[config.mk]
export PLATFORM = asap7
export DESIGN_NAME = pulse_to_edge_gen
export DESIGN_NICKNAME = d
export VERILOG_FILES = /design/src/rtl/edge_gen_pkg.sv /design/src/rtl/sat_updown_cnt.sv /design/src/rtl/pulse_to_edge_gen.sv
export SDC_FILE = /design/constraint.sdc
export NUM_CORES = 1
export LEC_CHECK = 0
export BUFFER_PORTS_ARGS = -buffer_cell BUFx2_ASAP7_75t_R
export CORE_AREA = 1.5 1.5 5.6 5.8
export CORNER = TC
export DETAILED_ROUTE_END_ITERATION = 10
export DIE_AREA = 0 0 7.1 7.3
export GPL_ROUTABILITY_DRIVEN = 0
export MAX_ROUTING_LAYER = M5
export PLACE_DENSITY = 0.74
export SYNTH_ARGS = -nofsm -noshare
export SYNTH_HDL_FRONTEND = slang
export SYNTH_SLANG_ARGS = --single-unit
export TNS_END_PERCENT = 10
[constraint.sdc]
# times in ps, capacitances in fF
create_clock -name clk_i -period 240 [get_ports clk_i]
set_input_delay 72 -clock clk_i [delete_from_list [all_inputs] [get_ports clk_i]]
set_output_delay 72 -clock clk_i [all_outputs]
set_load 5 [all_outputs]
[src/rtl/edge_gen_pkg.sv]
// rtl/edge_gen_pkg.sv - shared FSM state type and helpers for pulse_to_edge_gen
package edge_gen_pkg;

  typedef enum logic [1:0] {
    ST_IDLE = 2'd0,
    ST_HIGH = 2'd1,
    ST_LOW  = 2'd2
  } state_e;

  function automatic int max_int(input int a, input int b);
    return (a > b) ? a : b;
  endfunction

endpackage

[src/rtl/sat_updown_cnt.sv]
// rtl/sat_updown_cnt.sv - saturating up/down counter for pending requests
module sat_updown_cnt #(
  parameter int W = 2
) (
  input  logic         clk_i,
  input  logic         rst_ni,
  input  logic         inc,
  input  logic         dec,
  output logic [W-1:0] cnt,
  output logic         full
);

  localparam logic [W-1:0] MAX = '1;

  logic [W-1:0] cnt_q;

  // Simultaneous inc and dec cancel; each direction clamps at its bound.
  always_ff @(posedge clk_i or negedge rst_ni) begin
    if (!rst_ni) begin
      cnt_q <= '0;
    end else if (inc && !dec && (cnt_q != MAX)) begin
      cnt_q <= cnt_q + 1'b1;
    end else if (dec && !inc && (cnt_q != '0)) begin
      cnt_q <= cnt_q - 1'b1;
    end
  end

  assign cnt  = cnt_q;
  assign full = (cnt_q == MAX);

endmodule

[src/rtl/pulse_to_edge_gen.sv]
// rtl/pulse_to_edge_gen.sv - turns request strobes into spaced high windows on edge_o
module pulse_to_edge_gen
  import edge_gen_pkg::*;
#(
  parameter int HIGH_CYCLES = 4,
  parameter int LOW_CYCLES  = 4,
  parameter int PEND_W      = 2
) (
  input  logic              clk_i,
  input  logic              rst_ni,
  input  logic              en_i,
  output logic              edge_o,
  output logic              busy_o,
  output logic [PEND_W-1:0] pend_o,
  output logic              overflow_o
);

  generate
    if (HIGH_CYCLES < 1 || LOW_CYCLES < 1 || PEND_W < 1) begin : g_param_check
      $error("pulse_to_edge_gen: HIGH_CYCLES, LOW_CYCLES and PEND_W must all be >= 1");
    end
  endgenerate

  localparam int CNT_W = $clog2(max_int(HIGH_CYCLES, LOW_CYCLES) + 1);
  localparam logic [CNT_W-1:0] HIGH_LOAD = CNT_W'(HIGH_CYCLES - 1);
  localparam logic [CNT_W-1:0] LOW_LOAD  = CNT_W'(LOW_CYCLES - 1);

  state_e             state_q, state_d;
  logic [CNT_W-1:0]   cnt_q, cnt_d;
  logic [PEND_W-1:0]  pend_cnt;
  logic               pend_full;
  logic               pend_nz;
  logic               active;
  logic               last_low;
  logic               pend_inc;
  logic               pend_dec;
  logic               overflow_d;
  logic               edge_q, busy_q, overflow_q;

  assign active   = (state_q != ST_IDLE);
  assign last_low = (state_q == ST_LOW) && (cnt_q == '0);
  assign pend_nz  = (pend_cnt != '0);

  // The last LOW cycle is the consumption point: a stored request is taken
  // from the counter, while a fresh strobe with nothing stored bypasses it.
  assign pend_dec   = last_low && pend_nz;
  assign pend_inc   = en_i && active && !(last_low && !pend_nz);
  assign overflow_d = en_i && active && !last_low && pend_full;

  sat_updown_cnt #(
    .W (PEND_W)
  ) u_pend_cnt (
    .clk_i  (clk_i),
    .rst_ni (rst_ni),
    .inc    (pend_inc),
    .dec    (pend_dec),
    .cnt    (pend_cnt),
    .full   (pend_full)
  );

  // Next-state and window counter: counter holds cycles remaining in the
  // current phase, so zero marks the final cycle of HIGH or LOW.
  always_comb begin
    state_d = state_q;
    cnt_d   = cnt_q;
    case (state_q)
      ST_IDLE: begin
        if (en_i) begin
          state_d = ST_HIGH;
          cnt_d   = HIGH_LOAD;
        end
      end
      ST_HIGH: begin
        if (cnt_q == '0) begin
          state_d = ST_LOW;
          cnt_d   = LOW_LOAD;
        end else begin
          cnt_d = cnt_q - 1'b1;
        end
      end
      ST_LOW: begin
        if (cnt_q == '0) begin
          if (pend_nz || en_i) begin
            state_d = ST_HIGH;
            cnt_d   = HIGH_LOAD;
          end else begin
            state_d = ST_IDLE;
            cnt_d   = '0;
          end
        end else begin
          cnt_d = cnt_q - 1'b1;
        end
      end
      default: begin
        state_d = ST_IDLE;
        cnt_d   = '0;
      end
    endcase
  end

  // State, counter and registered outputs decoded from the next state.
  always_ff @(posedge clk_i or negedge rst_ni) begin
    if (!rst_ni) begin
      state_q    <= ST_IDLE;
      cnt_q      <= '0;
      edge_q     <= 1'b0;
      busy_q     <= 1'b0;
      overflow_q <= 1'b0;
    end else begin
      state_q    <= state_d;
      cnt_q      <= cnt_d;
      edge_q     <= (state_d == ST_HIGH);
      busy_q     <= (state_d != ST_IDLE);
      overflow_q <= overflow_d;
    end
  end

  assign edge_o     = edge_q;
  assign busy_o     = busy_q;
  assign pend_o     = pend_cnt;
  assign overflow_o = overflow_q;

  a_no_idle_pending: assert property (@(posedge clk_i) disable iff (!rst_ni)
    (state_q == ST_IDLE) |-> (pend_cnt == '0));

endmodule

==> metrics.txt <==
die area 51.8 um2; Reg clk slew, reported paths 18 ps; CP startpoint kind flop; Syn Std Cell Area 8.68 um2; first-pass GRT wire length 245 um; Vias 656; die width 7.10 um; number of primary I/O pins 8; TNS Setup 0 ps; Overflow after GRT 0; port buffer count 7; Sw Ratio 43.2%; DR iter-0 viols 2; nets 92; RSZ-0062 raised after global routing no; total track usage 5.00%; share of layout cells above drive strength 1 40.9%; Worst-Skew Late Latency 39 ps; Yosys reg bits 9; synth unique cells 26; total wire length 145 um; vias in the first global route 576; Final Max Tran Viols 0; peak supply drop 0.00602 V; ant diodes 0; CTS Hold Bufs 0; Final Skew 2.01 ps; non-filler cells, final 118; status finished clean; Avg Cell Area, Syn 0.129 um2; Syn Inst Count 67; Switch Pwr 0.000138 W; final worst setup slack 7.12 ps; clock power share 10.0%; utilization of the core after routing 66.5%; worst r2r path cells 4; worst hold path class input pin to async pin; Combinational Power Share 61.6%; maximum fanout along the worst path 4; HPWL after DPL 113 um; drt wl/cell 1.23 um; Layout area overhead 25.7%; CP Capture Type output port; period utilisation layout 97.0%; cell row count 15; DR WL M3 61 um; Setup Crit Path Kind flop to output port; CTS sink cnt 9; first-pass iteration count of the detailed router 2; Core Region 16.4 um2; DR vias/cell 5.56; Final setup viols 0; pre-CTS setup slack 18.2 ps; Internal Power 0.000182 W; hold slack 28.6 ps; fraction of power consumed by sequential logic 28.3%; CTS H-Tree Depth 1; CTS tree built; fraction of the yosys area taken by sequential cells 39.3%; critical path required time 168 ps; Hold Fails Final Rpt 0; crit path DAT 161 ps; Die Ht 7.30 um; Worst Tran Pin Value 62.8 ps; Warnings, synthesis 1; Pwr Density 29300 mW/mm2; M4 WL post-DR 13 um; antenna-violating nets left 0; largest net degree at the start of global routing 12; Placed Cells 112; maxcap violations 0; Root Driver BUFx2; TritonCTS Buffers 3; minimum clock period 233 ps; Residual DRC 0; Lkg Pwr 7.08 nW; Max Freq 4290 MHz; starting density of the core 52.9%; wl on M2 62 um; clk buf depth 2; relative slew slack 80.4%
-- layer usage --
| layer | vias to the layer above | global-route usage [%] | part of all wire (%) |
|---|---|---|---|
| M1 | 256 | - | - |
| M2 | 345 | 8.67 | 43 |
| M3 | 48 | 6.43 | 42 |
| M4 | 7 | 0.973 | 9.0 |
| M5 | 0 | 2.88 | 5.5 |
| M6 | 0 | - | 0 |
| M7 | - | - | 0 |
-- metrics by stage --
stage,cell area (um2),power [W]
after floorplan,9.03,0.000251
after global placement,10.4,0.000278
after detailed placement,10.4,0.000279
after CTS,10.8,0.000315
after global routing,10.9,0.000331
final,10.9,0.000320
-- power groups by stage --
stage                     logic (W)  registers [W]  clock network (W)
after floorplan            0.000169      0.0000820                  0
after global placement     0.000184      0.0000938                  0
after detailed placement   0.000185      0.0000944                  0
after CTS                  0.000192      0.0000913          0.0000325
after global routing       0.000206      0.0000917          0.0000338
final                      0.000197      0.0000906          0.0000321
-- final cells by class --
cell class	count	area, um2
clock buffers	4	0.292
inverters	10	0.467
repair buffers	14	1.14
well taps	30	0.875
tie cells	9	0.394
multi-input cells	42	4.33
flip-flops and latches	9	3.41
fillers	99	5.50
-- critical path, cell delays in order, from the launching register on --
cell and delay (ps):
DFFASRHQNx1 64, INVx1 24, BUFx2 33
-- path summary, 6_finish.rpt --
path	from	end	slack [ps]
setup / recovery	u_pend_cnt.cnt[1]$_DFFE_PN0P_	pend_o[1]	7
hold / removal	rst_ni	cnt_q[2]$_DFFE_PN0P_	29
setup reg to reg	cnt_q[0]$_DFFE_PN0P_	cnt_q[1]$_DFFE_PN0P_	17
hold reg to reg	cnt_q[2]$_DFFE_PN0P_	cnt_q[2]$_DFFE_PN0P_	75
max in group asynchronous	rst_ni	u_pend_cnt.cnt[0]$_DFFE_PN0P_	197
min in group clk_i	en_i	u_pend_cnt.cnt[1]$_DFFE_PN0P_	62
-- flip-flops by register name (all words and copies together), names as in the netlist --
| signal | cells |
|---|---|
| cnt_q | 3 |
| u_pend_cnt.cnt | 2 |
| busy_o | 1 |
| edge_o | 1 |
| overflow_o | 1 |
| state_q | 1 |
-- cells in the mapped netlist --
library cell	n	area, um2
OR5x1	1	0.117
INVx2	2	0.117
AND2x2	4	0.350
AND3x1	2	0.175
OR4x1	1	0.102
AND4x1	1	0.102
OA211x2	3	0.350
BUFx3	1	0.0875
OAI21x1	3	0.350
AO21x1	3	0.262
OR3x1	5	0.437
OA31x2	1	0.219
NAND2x1	6	0.525
XOR2x2	1	0.160
OA21x2	5	0.510
OR2x2	1	0.0875
TIEHIx1	1	0.0437
DFFASRHQNx1	9	3.41
BUFx4f	1	0.117
INVx1	8	0.350
AOI21x1	1	0.117
AND3x2	1	0.102
NOR2x1	1	0.0875
NAND3x1	1	0.160
BUFx2	3	0.219
AO32x1	1	0.117
-- repair_timing --
action / in CTS / in global routing
setup endpoints to repair: 1 / 2
resized for setup: 0 / 1
setup buffers: 1 / 1
-- cells by family after synthesis --
group / after synthesis / share of synthesized area, %
other: 1 / 0.504
AOI/OAI and AO/OA: 17 / 22.2
buffers and inverters: 15 / 10.3
DFF: 9 / 39.3
and+or+nand+nor: 24 / 25.9
xor gates and xnor gates: 1 / 1.85
-- cell usage in the layout (no fill, tap or decap), drive strengths merged, types with 3 or more instances in the layout --
cell       instances
AO21               3
DFFASRHQN          9
BUF               18
OA21               5
OA211              3
AND2               4
INV               10
NAND2              6
TIEHI              9
OAI21              3
OR3                5
AND3               3
Power figures use the tool's default switching activity.
